File: src/rtl/sr_req_conditioner.sv
// Synchronizes, debounces and arbitrates raw set/clear requests into guarded S/R pulses,
// then confirms each command on q_fb. Define SR_REQ_COND_TOGGLE_EN to add a toggle channel.
module sr_req_conditioner #(
   parameter int SYNC_STAGES     = 2,
   parameter int DEBOUNCE_CYCLES = 4,
   parameter int CONFIRM_TIMEOUT = 8,
   parameter int CLR_PRIORITY    = 1
) (
   input  logic clk,
   input  logic rst_n,
   input  logic set_req_raw,
   input  logic clr_req_raw,
`ifdef SR_REQ_COND_TOGGLE_EN
   input  logic tog_req_raw,
`endif
   input  logic q_fb,
   input  logic err_clr,
   output logic s_out,
   output logic r_out,
   output logic done,
   output logic err,
   output logic busy
);

`ifdef SR_REQ_COND_TOGGLE_EN
   localparam int NCH    = 3;
   localparam int CH_TOG = 2;
`else
   localparam int NCH    = 2;
`endif
   localparam int CH_SET = 0;
   localparam int CH_CLR = 1;
   localparam int CW     = (DEBOUNCE_CYCLES < 2) ? 1 : $clog2(DEBOUNCE_CYCLES);
   localparam int TW     = (CONFIRM_TIMEOUT < 2) ? 1 : $clog2(CONFIRM_TIMEOUT);

   typedef enum logic [1:0] {IDLE, ISSUE, WAIT, ERR} state_t;

   logic [NCH-1:0]         raw;
   logic [SYNC_STAGES-1:0] sync_p0 [NCH];
   logic [NCH-1:0]         sync_q;
   logic [CW-1:0]          deb_cnt [NCH];
   logic [NCH-1:0]         deb_p1;
   logic [NCH-1:0]         deb_p2;
   logic [NCH-1:0]         rise;
   logic [NCH-1:0]         pend;
   logic [NCH-1:0]         svc_drop;
   logic                   svc_go;
   logic                   svc_tgt;
   state_t                 state;
   logic                   tgt;
   logic [TW-1:0]          tmo;

`ifdef SR_REQ_COND_TOGGLE_EN
   assign raw = {tog_req_raw, clr_req_raw, set_req_raw};
`else
   assign raw = {clr_req_raw, set_req_raw};
`endif

   // Stage 0: metastability synchronizers
   always_ff @(posedge clk or negedge rst_n) begin
      if (!rst_n) begin
         for (int ch = 0; ch < NCH; ch++) sync_p0[ch] <= '0;
      end else begin
         for (int ch = 0; ch < NCH; ch++)
            sync_p0[ch] <= {sync_p0[ch][SYNC_STAGES-2:0], raw[ch]};
      end
   end

   always_comb begin
      for (int ch = 0; ch < NCH; ch++) sync_q[ch] = sync_p0[ch][SYNC_STAGES-1];
   end

   // Stage 1: debounce; a level must persist DEBOUNCE_CYCLES edges before it is taken
   always_ff @(posedge clk or negedge rst_n) begin
      if (!rst_n) begin
         deb_p1 <= '0;
         deb_p2 <= '0;
         for (int ch = 0; ch < NCH; ch++) deb_cnt[ch] <= '0;
      end else begin
         deb_p2 <= deb_p1;
         for (int ch = 0; ch < NCH; ch++) begin
            if (sync_q[ch] != deb_p1[ch]) begin
               if (deb_cnt[ch] == CW'(DEBOUNCE_CYCLES - 1)) begin
                  deb_p1[ch]  <= sync_q[ch];
                  deb_cnt[ch] <= '0;
               end else begin
                  deb_cnt[ch] <= deb_cnt[ch] + 1'b1;
               end
            end else begin
               deb_cnt[ch] <= '0;
            end
         end
      end
   end

   // Stage 2: rising edges of the debounced level become pending requests
   assign rise = deb_p1 & ~deb_p2;

   // Arbitration: set/clear dominate, a toggle alongside them is discarded
   always_comb begin
      svc_go   = 1'b0;
      svc_tgt  = 1'b0;
      svc_drop = '0;
      if (pend[CH_SET] && pend[CH_CLR]) begin
         svc_go   = 1'b1;
         svc_tgt  = (CLR_PRIORITY == 0);
         svc_drop = '1;
      end else if (pend[CH_SET] || pend[CH_CLR]) begin
         svc_tgt  = pend[CH_SET];
         svc_go   = (q_fb != pend[CH_SET]);
         svc_drop = '1;
      end
`ifdef SR_REQ_COND_TOGGLE_EN
      else if (pend[CH_TOG]) begin
         svc_go           = 1'b1;
         svc_tgt          = ~q_fb;
         svc_drop[CH_TOG] = 1'b1;
      end
`endif
   end

   // Stage 3: command sequencer with registered pulse and status outputs
   always_ff @(posedge clk or negedge rst_n) begin
      if (!rst_n) begin
         state <= IDLE;
         pend  <= '0;
         tgt   <= 1'b0;
         tmo   <= '0;
         s_out <= 1'b0;
         r_out <= 1'b0;
         done  <= 1'b0;
         err   <= 1'b0;
         busy  <= 1'b0;
      end else begin
         done <= 1'b0;
         if (state == IDLE) pend <= (pend & ~svc_drop) | rise;
         else               pend <= pend | rise;
         case (state)
            IDLE: begin
               if (svc_go) begin
                  tgt   <= svc_tgt;
                  s_out <= svc_tgt;
                  r_out <= ~svc_tgt;
                  busy  <= 1'b1;
                  state <= ISSUE;
               end
            end
            ISSUE: begin
               s_out <= 1'b0;
               r_out <= 1'b0;
               tmo   <= '0;
               state <= WAIT;
            end
            WAIT: begin
               if (q_fb == tgt) begin
                  done  <= 1'b1;
                  busy  <= 1'b0;
                  state <= IDLE;
               end else if (tmo == TW'(CONFIRM_TIMEOUT - 1)) begin
                  err   <= 1'b1;
                  state <= ERR;
               end else begin
                  tmo <= tmo + 1'b1;
               end
            end
            ERR: begin
               if (err_clr) begin
                  err   <= 1'b0;
                  busy  <= 1'b0;
                  state <= IDLE;
               end
            end
            default: state <= IDLE;
         endcase
      end
   end

endmodule

File: config.mk
export PLATFORM = asap7
export DESIGN_NAME = sr_req_conditioner
export DESIGN_NICKNAME = d
export VERILOG_FILES = /design/src/rtl/sr_req_conditioner.sv
export SDC_FILE = /design/constraint.sdc
export NUM_CORES = 1
export LEC_CHECK = 0
export BUFFER_PORTS_ARGS = -buffer_cell BUFx2_ASAP7_75t_R
export CAP_MARGIN = 20
export CORE_UTILIZATION = 63
export CORNER = WC
export CTS_CLUSTER_SIZE = 40
export DETAILED_ROUTE_END_ITERATION = 16
export PLACE_DENSITY = 0.94
export SYNTH_ARGS = -nofsm -noshare
export SYNTH_HDL_FRONTEND = slang
export SYNTH_SLANG_ARGS = --single-unit
File: constraint.sdc
# times in ps, capacitances in fF
create_clock -name clk -period 670 [get_ports clk]
set_clock_uncertainty 10 [all_clocks]
set_input_delay 67 -clock clk [delete_from_list [all_inputs] [get_ports clk]]
set_output_delay 67 -clock clk [all_outputs]
set_load 1 [all_outputs]
### Word level (Yosys, flattened, before mapping)

Cells that the tools add are included.

| word-level totals | value |
|---|---|
| bits of input ports | 6 |
| flip-flop bits (word level) | 25 |
| output and inout port bits | 5 |

| operators by class | value |
|---|---|
| bitwise logic cells | 7 |
| equality and inequality tests | 17 |
| $add $sub $neg | 3 |
| reductions and logical operators | 15 |
| muxes and demuxes | 32 |

Operator list:

| kind | count |
|---|---|
| 2-to-1 mux 2 bit | 11 |
| 2-to-1 mux 1 bit | 13 |
| != test 2 bit, second input constant | 6 |
| == test 2 bit, second input constant | 4 |
| case mux 2 bit (4 select lines) | 1 |
| AND reduction 2 bit | 4 |
| AND reduction 4 bit | 2 |
| 2-to-1 mux 3 bit | 2 |
| case mux 1 bit (2 select lines) | 3 |
| case mux 3 bit (2 select lines) | 1 |
| AND reduction 3 bit | 2 |
| nonzero test 2 bit | 3 |
| adder 2 x 1 -> 2 bit, second input constant | 2 |
| AND 2 bit | 2 |
| inverter 2 bit | 2 |
| OR 2 bit | 2 |
| adder 3 x 1 -> 3 bit, second input constant | 1 |
| == test 3 bit, second input constant | 1 |
| != test 1 bit | 3 |
| != test 3 bit, second input constant | 1 |
| case mux 1 bit (3 select lines) | 1 |
| nonzero test 3 bit | 1 |
| == test 2 x 1 -> 1 bit, second input constant | 1 |
| zero test 2 bit | 1 |
| other kinds (4) | 4 |

### Logic depth before layout (Yosys ltp)

Gate-level depths: netlist of the first run.

| logic depth | value |
|---|---|
| depth in word-level cells | 7 |
| gate-level depth with buffers | 5 |
| mapped depth without buffers | 3 |

### Least setup slack after synthesis of the first run

Ideal clock, no wire load.

| timing path | value |
|---|---|
| kind | reg-to-reg |
| start | register tgt |
| end | register err |
| data arrival time | 278.0 ps |
| period minus slack after synthesis | 327.8 ps |
| data required time | 620.3 ps |
| library setup time | 39.7 ps |
| buffers on the path | 0 |
| setup slack | 342.2 ps |
| stages on the path, launching flop included | 4 |
| cells stage by stage | DFFASRHQNx1 > XOR2x1 > OR5x2 > AOI22x1 |

| on the way | value |
|---|---|
| cells in the longest elaborated chain, start to end | 3 |

Ends and longest elaborated chain:

| what | RTL line | source |
|---|---|---|
| from (decl) | 50 | `logic tgt;` |
| from (signal assigned) | 141 | `tgt <= svc_tgt;` |
| == test 1 bit | 155 | `if (q_fb == tgt) begin` |
| != test 2 bit (no source line) | -- |  |
| AND reduction 4 bit (no source line) | -- |  |
| to (signal assigned) | 132 | `err <= 1'b0;` |
| to (signal assigned) | 160 | `err <= 1'b1;` |
| to (signal assigned) | 168 | `err <= 1'b0;` |
| to (decl) | 21 | `output logic err,` |

No other way between the ends.
A chain may end at the register's enable or synchronous reset.

### Worst setup path after layout of the first run

| timing path | value |
|---|---|
| start | register state[0] |
| end | register tmo[2] |

| on the way | value |
|---|---|
| cells in the longest elaborated chain, start to end | 3 |
| elaborated cells between the ends (all ways) | 7 |
| classes of those cells | eq/ne: 4; mux: 1; reduce/logical: 2 |

Ends and longest elaborated chain:

| what | RTL line | source |
|---|---|---|
| from (decl) | 49 | `state_t state;` |
| from (signal assigned) | 125 | `state <= IDLE;` |
| from (signal assigned) | 145 | `state <= ISSUE;` |
| from (signal assigned) | 152 | `state <= WAIT;` |
| == test 2 bit / == test 2 x 1 -> 1 bit (equally long branches) | 138 | `case (state)` |
| != test 2 bit (no source line) / nonzero test 2 bit (equally long branches) | -- |  |
| AND reduction 3 bit (no source line) | -- |  |
| to (signal assigned) | 163 | `tmo <= tmo + 1'b1;` |
| to (decl) | 51 | `logic [TW-1:0] tmo;` |

Parallel ways exist; a longest one is shown, timed or not.

==> results of run 1 <==
stage by stage:
stage	cells	instance area (um^2)	power, mW
5_1_grt	181	20.5	0.134
3_5_place_dp	172	19.9	0.115
6_report	181	20.5	0.129
2_1_floorplan	128	18.5	0.110
4_1_cts	181	20.5	0.130
3_3_place_gp	172	19.9	0.114
metal layers:
layer | GRT usage | up-vias | wire length [um]
M4 | 0.0227 | 8 | 24
M2 | 0.139 | 562 | 81
M7 | 0 | - | 0
M3 | 0.118 | 53 | 120
M1 | - | 395 | -
M5 | 0.0257 | 0 | 8
M6 | 0 | 0 | 0
sequential cells by signal, summed over array words and instances, names as in the netlist, 2 cells and up:
signal and cells:
deb_cnt 4, deb_p1 2, deb_p2 2, pend 2, state 2, sync_p0 4, tmo 3
final cells by class:
type | count | area (um^2)
clock buffer | 4 | 0.292
inverter | 17 | 0.744
fill | 135 | 6.07
timing repair buffer | 15 | 1.09
tap | 38 | 1.11
multi-input combinational | 57 | 6.72
tie | 25 | 1.09
sequential | 25 | 9.48
logic make-up (layout without fill, tap and decap cells):
| group | count (synthesis) | in the layout |
|---|---|---|
| other | 1 | 25 |
| xor gates and xnor gates | 6 | 6 |
| DFF | 25 | 25 |
| and+or+nand+nor | 27 | 27 |
| AOI/OAI and AO/OA | 24 | 24 |
| buffers and inverters | 21 | 36 |
power by group through the flow:
stage / Clock [mW] / Combinational [mW] / Sequential, mW
after floorplan: 0 / 0.0521 / 0.0576
after global placement: 0 / 0.0522 / 0.0618
after detailed placement: 0 / 0.0532 / 0.0622
after CTS: 0.0146 / 0.0539 / 0.0612
after global routing: 0.0155 / 0.0566 / 0.0622
final: 0.0141 / 0.0538 / 0.0611
worst max-delay path by stage:
stage / startpoint / to / slack, ps / depth (start not counted)
floorplan: tgt / err / 342 / 3
global placement: state[0] / tmo[2] / 297 / 3
detailed placement: state[0] / tmo[2] / 289 / 3
CTS: state[0] / tmo[2] / 287 / 3
global route: state[0] / tmo[2] / 277 / 3
finish: state[0] / tmo[2] / 286 / 3
cells in the final DEF, fill, tap and decap left out, types with 3 or more instances in the layout:
master	Yosys	routed
AO21x1	7	7
TIEHIx1	1	25
XOR2x2	4	4
NOR2x1	5	5
OR5x2	3	3
AND2x2	8	8
BUFx2	2	19
AND3x1	3	3
DFFASRHQNx1	25	25
INVx1	17	17
NAND2x1	5	5
worst reg2reg max path: stages (launching register included):
cell and delay [ps]:
DFFASRHQNx1 154, INVx1 80, OR5x2 97, NAND2x1 23
==> key figures, run 1 <==
Clock tree
  • Num CTS Buffers: 3
  • Clock sinks: 25
  • Setup repair bufs after CTS: 0
  • Clock transition at path regs: 59 ps
  • Worst-Skew Late Latency: 71 ps
  • CTS Hold Bufs: 5
  • CTS resizes: 0
  • Clk Tree Root Cell: BUFx2
  • CTS HTree Levels: 1
  • CTS max path bufs: 2
  • CTS tree: done

Placed design
  • HPWL Detailed: 180 um
  • Number of buffers added on ports: 10
  • Gpl congestion: 0.506
  • Place WS: 289 ps

Floorplanning
  • I/O pin count: 11
  • Die height: 7.26 um
  • Initial core utilization: 0.655
  • Core area: 26.6 um^2
  • # rows: 19
  • Die Wd: 7.26 um
  • Die area: 52.7 um^2

Logic synthesis
  • Commonest cells post-synth: 25 x DFFASRHQNx1, 17 x INVx1, 8 x AND2x2, 7 x AO21x1
  • Adder-cell share of the synthesized area: 0
  • Most common cell in the netlist: DFFASRHQNx1
  • Synth async-reset ratio: 1.00
  • Register bit total from synthesis: 25
  • Post-synthesis compound-gate area fraction: 0.182
  • Dominant cells by area after synthesis: DFFASRHQNx1 54%, INVx1 4.3%, AND2x2 4.0%, XOR2x2 3.7%, AO21x1 3.5%
  • Synth top area share: 0.544
  • Post-synthesis sequential area ratio: 0.544
  • Post-synth top flop: DFFASRHQNx1
  • Unique masters post-synth: 29
  • Avg Inst Size Synth: 0.168 um^2
  • Synthesized cell area: 17.4 um^2
  • Simple-gate share of the synthesized area: 0.148
  • Area leader, netlist: DFFASRHQNx1
  • Synth warn: 1
  • Xor/xnor share of the synthesized area: 0.0561
  • Post-Syn Instances: 104
  • Largest family of logic cells by synthesized area: compound AO/OA/AOI/OAI gates

STA
  • Hold Vio Cnt, Final: 0
  • Slew @ Worst Pin: 155 ps
  • Final period util: 0.573
  • Worst hold slack: 16.8 ps
  • Worst Slack Setup Final: 286 ps
  • Fmax: 2.61 GHz
  • RSZ-0062 raised after global routing: no
  • Slew Viols, Final: 0
  • Max_slew headroom: 0.515
  • Period minus WS final: 384 ps
  • Sum of negative setup slack: 0 ps
  • Final setup violation count: 0

Critical path
  • Crit. End Element: register
  • R2r endpoint: tmo[2]
  • Crit-path cells: INVx1 -> OR5x2 -> NAND2x1
  • Max FO, Critical Path: 12
  • WS Path Type: reg -> reg
  • Critical path arrival: 425 ps
  • Critical path's slowest cell: DFFASRHQNx1
  • Reg-to-reg slack, setup: 286 ps
  • WP data required: 711 ps
  • Reg2reg path depth: 3
  • Startpoint Class: register
  • Crit path largest cell delay: 154 ps
  • RR Startpoint: state[0]
  • Delay-heaviest family, CP: flip-flops
  • CP bufs+invs: 1

Power
  • Leak: 161 nW
  • Sw Share: 0.363
  • Net Sw Power: 0.0469 mW
  • Logic pwr share: 0.417
  • Power density cells: 6280 nW/um^2
  • Clock power frac: 0.109
  • Worst VDD drop: 3.36 mV
  • Pint: 0.0820 mW
  • Seq pwr share: 0.474

Global routing
  • Total gr overflow: 0
  • First-pass GRT wire length: 400 um
  • Vias in the first global route: 944
  • GRT Util Overall: 0.0617
  • Largest net degree at the start of global routing: 26

Status
  • Status: complete, no violations

Routing
  • Average wire per standard cell: 1.29 um
  • Avg Vias per Cell: 5.62
  • Via count: 1018
  • Antenna Nets Post-Route: 0
  • Drt first-iter violations: 26
  • DRC: 0
  • First-pass iteration count of the detailed router: 4
  • DRT Wirelength: 234 um

Final layout
  • Net count, final: 150
  • Finished Core Util: 0.772
  • Diodes inserted: 0
  • Area growth syn-to-layout: 17.8%
  • Layout cell share with drive strength beyond 1: 0.308

Min path
  • WHS Path Cells: 3
  • Hold path start: err_clr
  • Hold WC Path Type: in -> reg
  • Hold Path End: state[1]

Job
  • Max cap viols: 0
No activity file was read; power rests on OpenSTA's default activity.
==> inputs of run 2 (changes only) <==
--- a/config.mk
+++ b/config.mk
@@ -7,11 +7,11 @@
 export LEC_CHECK = 0
 export BUFFER_PORTS_ARGS = -buffer_cell BUFx2_ASAP7_75t_R
 export CAP_MARGIN = 20
-export CORE_UTILIZATION = 63
+export CORE_UTILIZATION = 58
 export CORNER = WC
 export CTS_CLUSTER_SIZE = 40
 export DETAILED_ROUTE_END_ITERATION = 16
-export PLACE_DENSITY = 0.94
+export PLACE_DENSITY = 0.88
 export SYNTH_ARGS = -nofsm -noshare
 export SYNTH_HDL_FRONTEND = slang
 export SYNTH_SLANG_ARGS = --single-unit
==> constraint.sdc (replaced) <==
# times in ps, capacitances in fF
create_clock -name clk -period 365 [get_ports clk]
set_clock_uncertainty 10 [all_clocks]
set_input_delay 36.5 -clock clk [delete_from_list [all_inputs] [get_ports clk]]
set_output_delay 36.5 -clock clk [all_outputs]
set_load 1 [all_outputs]
==> key figures, run 2 (synthesis results as in run 1) <==
Critical path
  • Max FO, Critical Path: 7 (was 12)
  • Crit path largest cell delay: 127 ps (was 154 ps)
  • Critical path arrival: 367 ps (was 425 ps)
  • Critical path's slowest cell: DFFASRHQNx1 (unchanged)
  • Crit. End Element: register (unchanged)
  • WP data required: 399 ps (was 711 ps)
  • WS Path Type: reg -> reg (unchanged)
  • Startpoint Class: register (unchanged)
  • Crit-path cells: BUFx2 -> OR5x2 -> AOI22x1 (was INVx1 -> OR5x2 -> NAND2x1)

Floorplanning
  • Die area: 56.0 um^2 (was 52.7 um^2)
  • Die Wd: 7.48 um (was 7.26 um)
  • Core area: 29.5 um^2 (was 26.6 um^2)
  • # rows: 20 (was 19)
  • Initial core utilization: 0.592 (was 0.655)
  • I/O pin count: 11 (unchanged)
  • Die height: 7.48 um (was 7.26 um)

STA
  • RSZ-0062 raised after global routing: no (unchanged)
  • Fmax: 3.00 GHz (was 2.61 GHz)
  • Slew Viols, Final: 0 (unchanged)
  • Worst hold slack: 12.7 ps (was 16.8 ps)
  • Sum of negative setup slack: 0 ps (unchanged)
  • Final setup violation count: 0 (unchanged)
  • Hold Vio Cnt, Final: 0 (unchanged)
  • Final period util: 0.914 (was 0.573)
  • Slew @ Worst Pin: 161 ps (was 155 ps)
  • Period minus WS final: 334 ps (was 384 ps)
  • Max_slew headroom: 0.496 (was 0.515)

Clock tree
  • Clock sinks: 25 (unchanged)
  • Clk Tree Root Cell: BUFx2 (unchanged)
  • Clock transition at path regs: 70 ps (was 59 ps)
  • CTS resizes: 0 (unchanged)
  • Num CTS Buffers: 3 (unchanged)
  • CTS max path bufs: 2 (unchanged)
  • Setup repair bufs after CTS: 0 (unchanged)
  • CTS HTree Levels: 1 (unchanged)
  • Worst-Skew Late Latency: 75 ps (was 71 ps)
  • CTS tree: done (unchanged)

Routing
  • Drt first-iter violations: 29 (was 26)
  • First-pass iteration count of the detailed router: 2 (was 4)
  • DRC: 0 (unchanged)
  • Avg Vias per Cell: 5.69 (was 5.62)
  • Antenna Nets Post-Route: 0 (unchanged)
  • Via count: 1099 (was 1018)
  • DRT Wirelength: 247 um (was 234 um)
  • Average wire per standard cell: 1.28 um (was 1.29 um)

Final layout
  • Top flop regs: deb_cnt: 4 flops, sync_p0: 4 flops, tmo: 3 flops (unchanged)
  • Area growth syn-to-layout: 22.4% (was 17.8%)
  • Layout cell share with drive strength beyond 1: 0.353 (was 0.308)
  • Most frequent cells in the layout: 28 x BUFx2, 25 x DFFASRHQNx1, 25 x TIEHIx1, 17 x INVx1, 8 x AND2x2 (was 25 x DFFASRHQNx1, 25 x TIEHIx1, 19 x BUFx2, 17 x INVx1, 8 x AND2x2)
  • Net count, final: 160 (was 150)
  • Finished Core Util: 0.724 (was 0.772)
  • Fillers: 141 (was 135)
  • Diodes inserted: 0 (unchanged)
  • Commonest non-fill, non-tap cell in the layout: BUFx2

Global routing
  • First-pass GRT wire length: 440 um (was 400 um)
  • Total gr overflow: 0 (unchanged)
  • GRT Util Overall: 0.0580 (was 0.0617)
  • Vias in the first global route: 972 (was 944)
  • Largest net degree at the start of global routing: 26 (unchanged)

Power
  • Clock power frac: 0.113 (was 0.109)
  • Worst VDD drop: 7.75 mV (was 3.36 mV)
  • Net Sw Power: 0.0900 mW (was 0.0469 mW)
  • Leak: 171 nW (was 161 nW)
  • Pint: 0.153 mW (was 0.0820 mW)
  • Sw Share: 0.370 (was 0.363)
  • Logic pwr share: 0.445 (was 0.417)
  • Power density cells: 11400 nW/um^2 (was 6280 nW/um^2)
  • Seq pwr share: 0.441 (was 0.474)

Placed design
  • Number of buffers added on ports: 10 (unchanged)
  • HPWL Detailed: 185 um (was 180 um)
  • Gpl congestion: 0.505 (was 0.506)

Job
  • Max cap viols: 0 (unchanged)

Status
  • Status: complete, no violations (unchanged)

Min path
  • Hold WC Path Type: in -> reg (unchanged)
run 2: changes by cell type in the layout (fill, tap and decap cells not counted), sizes merged:
cell / before / now
INV: 17 / 18
BUF: 19 / 28
run 2: final cells by class:
| cell class | instances | area (um^2) | area share |
|---|---|---|---|
| tie cells | 25 | 1.09 | 0.0513 |
| clock buffers | 3 | 0.219 | 0.0103 |
| multi-input cells | 57 | 6.72 | 0.315 |
| clock inverters | 1 | 0.0875 | 0.00410 |
| repair buffers | 25 | 1.82 | 0.0854 |
| inverters | 17 | 0.744 | 0.0349 |
| flip-flops and latches | 25 | 9.48 | 0.444 |
| well taps | 40 | 1.17 | 0.0547 |
run 2: layer usage:
layer | global-route usage | vias up | wire length (um)
M4 | 0.0174 | 7 | 27
M6 | 0 | 0 | 0
M5 | 0.0148 | 0 | 5
M3 | 0.106 | 67 | 117
M7 | 0 | - | 0
M1 | - | 416 | -
M2 | 0.149 | 609 | 98
run 2: power by group through the flow:
stage / Sequential [mW] / Combinational (mW) / Clock, mW
2_1_floorplan: 0.106 / 0.0956 / 0
3_3_place_gp: 0.109 / 0.105 / 0
3_5_place_dp: 0.109 / 0.106 / 0
4_1_cts: 0.108 / 0.108 / 0.0280
5_1_grt: 0.109 / 0.114 / 0.0296
6_report: 0.107 / 0.108 / 0.0276
run 2: worst paths after layout:
path                              endpoint  cells past startpoint  slack [ps]        from
worst max-delay path                   err                      3          31    state[1]
worst min-delay path                   err                      4          13     err_clr
worst max register to register         err                      3          31    state[1]
worst min register to register  sync_p0[3]                      1          56  sync_p0[2]
max in group asynchronous           tmo[0]                      3         288       rst_n
min in group asynchronous        deb_p1[1]                      3          13       rst_n
run 2: timing repair:
item / 4_1_cts / 5_1_grt
endpoints found under the hold margin: 30 / 0
hold buffers: 11 / 0
setup endpoints to repair: 0 / 0
run 2: stage by stage:
stage	std cells	power, mW	setup WS [ps]	cell area [um^2]
3_3_place_gp	178	0.214	50.0	20.2
3_5_place_dp	178	0.216	45.7	20.2
6_report	193	0.243	31.3	21.3
2_1_floorplan	128	0.201	37.2	18.5
5_1_grt	193	0.253	20.3	21.3
4_1_cts	193	0.244	34.0	21.3
run 2: worst max-delay path: cells and delay by family (launching register included):
| kind | cells | cell delay (ps) |
|---|---|---|
| and+or+nand+nor | 1 | 84 |
| buffers and inverters | 1 | 57 |
| AOI/OAI and AO/OA | 1 | 23 |
| DFF | 1 | 127 |
==> inputs of run 3 (changes only) <==
--- a/config.mk
+++ b/config.mk
@@ -7,11 +7,13 @@
 export LEC_CHECK = 0
 export BUFFER_PORTS_ARGS = -buffer_cell BUFx2_ASAP7_75t_R
 export CAP_MARGIN = 20
-export CORE_UTILIZATION = 58
+export CELL_PAD_IN_SITES_DETAIL_PLACEMENT = 1
+export CELL_PAD_IN_SITES_GLOBAL_PLACEMENT = 1
+export CORE_UTILIZATION = 48
 export CORNER = WC
 export CTS_CLUSTER_SIZE = 40
 export DETAILED_ROUTE_END_ITERATION = 16
-export PLACE_DENSITY = 0.88
+export PLACE_DENSITY_LB_ADDON = 0.1
 export SYNTH_ARGS = -nofsm -noshare
 export SYNTH_HDL_FRONTEND = slang
 export SYNTH_SLANG_ARGS = --single-unit
==> key figures, run 3 (synthesis results as in run 1) <==
Clock tree
  • Clk Tree Root Cell: BUFx2 (unchanged)
  • Clock transition at path regs: 70 ps (about the same)
  • CTS tree: done (unchanged)
  • Num CTS Buffers: 3 (unchanged)
  • Worst-Skew Late Latency: 77 ps (was 75 ps)
  • CTS HTree Levels: 1 (unchanged)
  • CTS max path bufs: 2 (unchanged)
  • CTS resizes: 0 (unchanged)
  • Clock sinks: 25 (unchanged)

Final layout
  • Diodes inserted: 0 (unchanged)
  • Area growth syn-to-layout: 23.1% (was 22.4%)
  • Layout Cells excl Fill: 197 (was 193)
  • Net count, final: 160 (unchanged)
  • Top flop regs: deb_cnt: 4 flops, sync_p0: 4 flops, tmo: 3 flops (unchanged)
  • Most frequent cells in the layout: 28 x BUFx2, 25 x DFFASRHQNx1, 25 x TIEHIx1, 17 x INVx1, 8 x AND2x2 (unchanged)
  • Commonest non-fill, non-tap cell in the layout: BUFx2 (unchanged)
  • Layout cell share with drive strength beyond 1: 0.353 (unchanged)

STA
  • Period minus WS final: 326 ps (was 334 ps)
  • RSZ-0062 raised after global routing: no (unchanged)
  • Final setup violation count: 0 (unchanged)
  • Fmax: 3.06 GHz (was 3.00 GHz)
  • Sum of negative setup slack: 0 ps (unchanged)
  • Final period util: 0.894 (was 0.914)
  • Slew Viols, Final: 0 (unchanged)
  • Worst hold slack: 5.53 ps (was 12.7 ps)
  • Hold Vio Cnt, Final: 0 (unchanged)
  • Worst Slack Setup Final: 38.7 ps (was 31.3 ps)
  • Max_slew headroom: 0.471 (was 0.496)
  • Slew @ Worst Pin: 169 ps (was 161 ps)

Routing
  • Drt first-iter violations: 27 (was 29)
  • Average wire per standard cell: 1.49 um (was 1.28 um)
  • Avg Vias per Cell: 5.66 (was 5.69)
  • First-pass iteration count of the detailed router: 2 (unchanged)
  • Antenna Nets Post-Route: 0 (unchanged)
  • DRT Wirelength: 293 um (was 247 um)
  • DRC: 0 (unchanged)
  • Via count: 1115 (was 1099)

Placed design
  • Number of buffers added on ports: 10 (unchanged)
  • Place WS: 42.4 ps (was 45.7 ps)
  • Gpl congestion: 0.473 (was 0.505)
  • HPWL Detailed: 214 um (was 185 um)
  • Placed insts: 182 (was 178)

Critical path
  • CP bufs+invs: 1 (unchanged)
  • Critical path's slowest cell: DFFASRHQNx1 (unchanged)
  • Crit path largest cell delay: 129 ps (was 127 ps)
  • Startpoint Class: register (unchanged)
  • Critical path arrival: 371 ps (was 367 ps)
  • Crit-path cells: BUFx2 -> OR5x2 -> AOI22x1 (unchanged)
  • Delay-heaviest family, CP: flip-flops (unchanged)
  • WP data required: 410 ps (was 399 ps)
  • WS Path Type: reg -> reg (unchanged)
  • Max FO, Critical Path: 7 (unchanged)
  • Crit. End Element: register (unchanged)

Job
  • Max cap viols: 0 (unchanged)

Floorplanning
  • # rows: 22 (was 20)
  • Initial core utilization: 0.489 (was 0.592)
  • Die area: 64.4 um^2 (was 56.0 um^2)
  • Core area: 35.6 um^2 (was 29.5 um^2)
  • I/O pin count: 11 (unchanged)
  • Die Wd: 8.02 um (was 7.48 um)
  • Die height: 8.02 um (was 7.48 um)

Global routing
  • Vias in the first global route: 1112 (was 972)
  • GRT Util Overall: 0.0610 (was 0.0580)
  • Total gr overflow: 0 (unchanged)
  • First-pass GRT wire length: 505 um (was 440 um)
  • Largest net degree at the start of global routing: 26 (unchanged)

Power
  • Power density cells: 11500 nW/um^2 (was 11400 nW/um^2)
  • Leak: 171 nW (unchanged)
  • Worst VDD drop: 3.38 mV (was 7.75 mV)

Min path
  • Hold WC Path Type: in -> reg (unchanged)

Status
  • Status: complete, no violations (unchanged)
## run 3: power by group
part / internal [mW] / total (mW) / switching (mW)
logic: 0.0584 / 0.110 / 0.0514
clock network: 0.00793 / 0.0280 / 0.0201
registers: 0.0871 / 0.108 / 0.0206
## run 3: worst min-delay path, cell delays in order
cell     delay (ps)
BUFx2            19
BUFx2            27
AO21x1           31
AOI22x1          15
## run 3: per-layer routing
metal,wire (um),track usage,vias to the layer above,part of all wire
M7,0,0,-,0
M1,-,-,416,-
M5,7,0.0218,0,0.024
M6,0,0,0,0
M4,15,0.0176,8,0.051
M2,115,0.135,648,0.39
M3,155,0.123,43,0.53
## run 3: what timing repair did
action,4_1_cts,5_1_grt
endpoints found under the hold margin,30,0
hold buffers,11,0
setup buffers,0,0
## run 3: stage by stage
step | total power, mW | cell area (um^2) | utilization
after CTS | 0.247 | 21.4 | 0.602
after global routing | 0.256 | 21.4 | 0.602
after detailed placement | 0.218 | 20.3 | 0.571
after floorplan | 0.201 | 18.5 | -
after global placement | 0.215 | 20.3 | 0.571
final | 0.246 | 21.4 | 0.602
## run 3: cell type report
type / count / area [um^2]
clock inverters: 1 / 0.0875
clock buffers: 3 / 0.219
fillers: 256 / 14.2
multi-input cells: 57 / 6.72
well taps: 44 / 1.28
inverters: 17 / 0.744
flip-flops and latches: 25 / 9.48
repair buffers: 25 / 1.82
tie cells: 25 / 1.09
## run 3: final timing paths
| path | from | slack, ps | endpoint | cells past startpoint |
|---|---|---|---|---|
| min reg2reg | sync_p0[2] | 58 | sync_p0[3] | 1 |
| min | err_clr | 6 | err | 4 |
| max reg2reg | state[1] | 39 | err | 3 |
| max | state[1] | 39 | err | 3 |
| min in group asynchronous | rst_n | 11 | s_out | 3 |
| max in group asynchronous | rst_n | 287 | deb_cnt[1] | 3 |
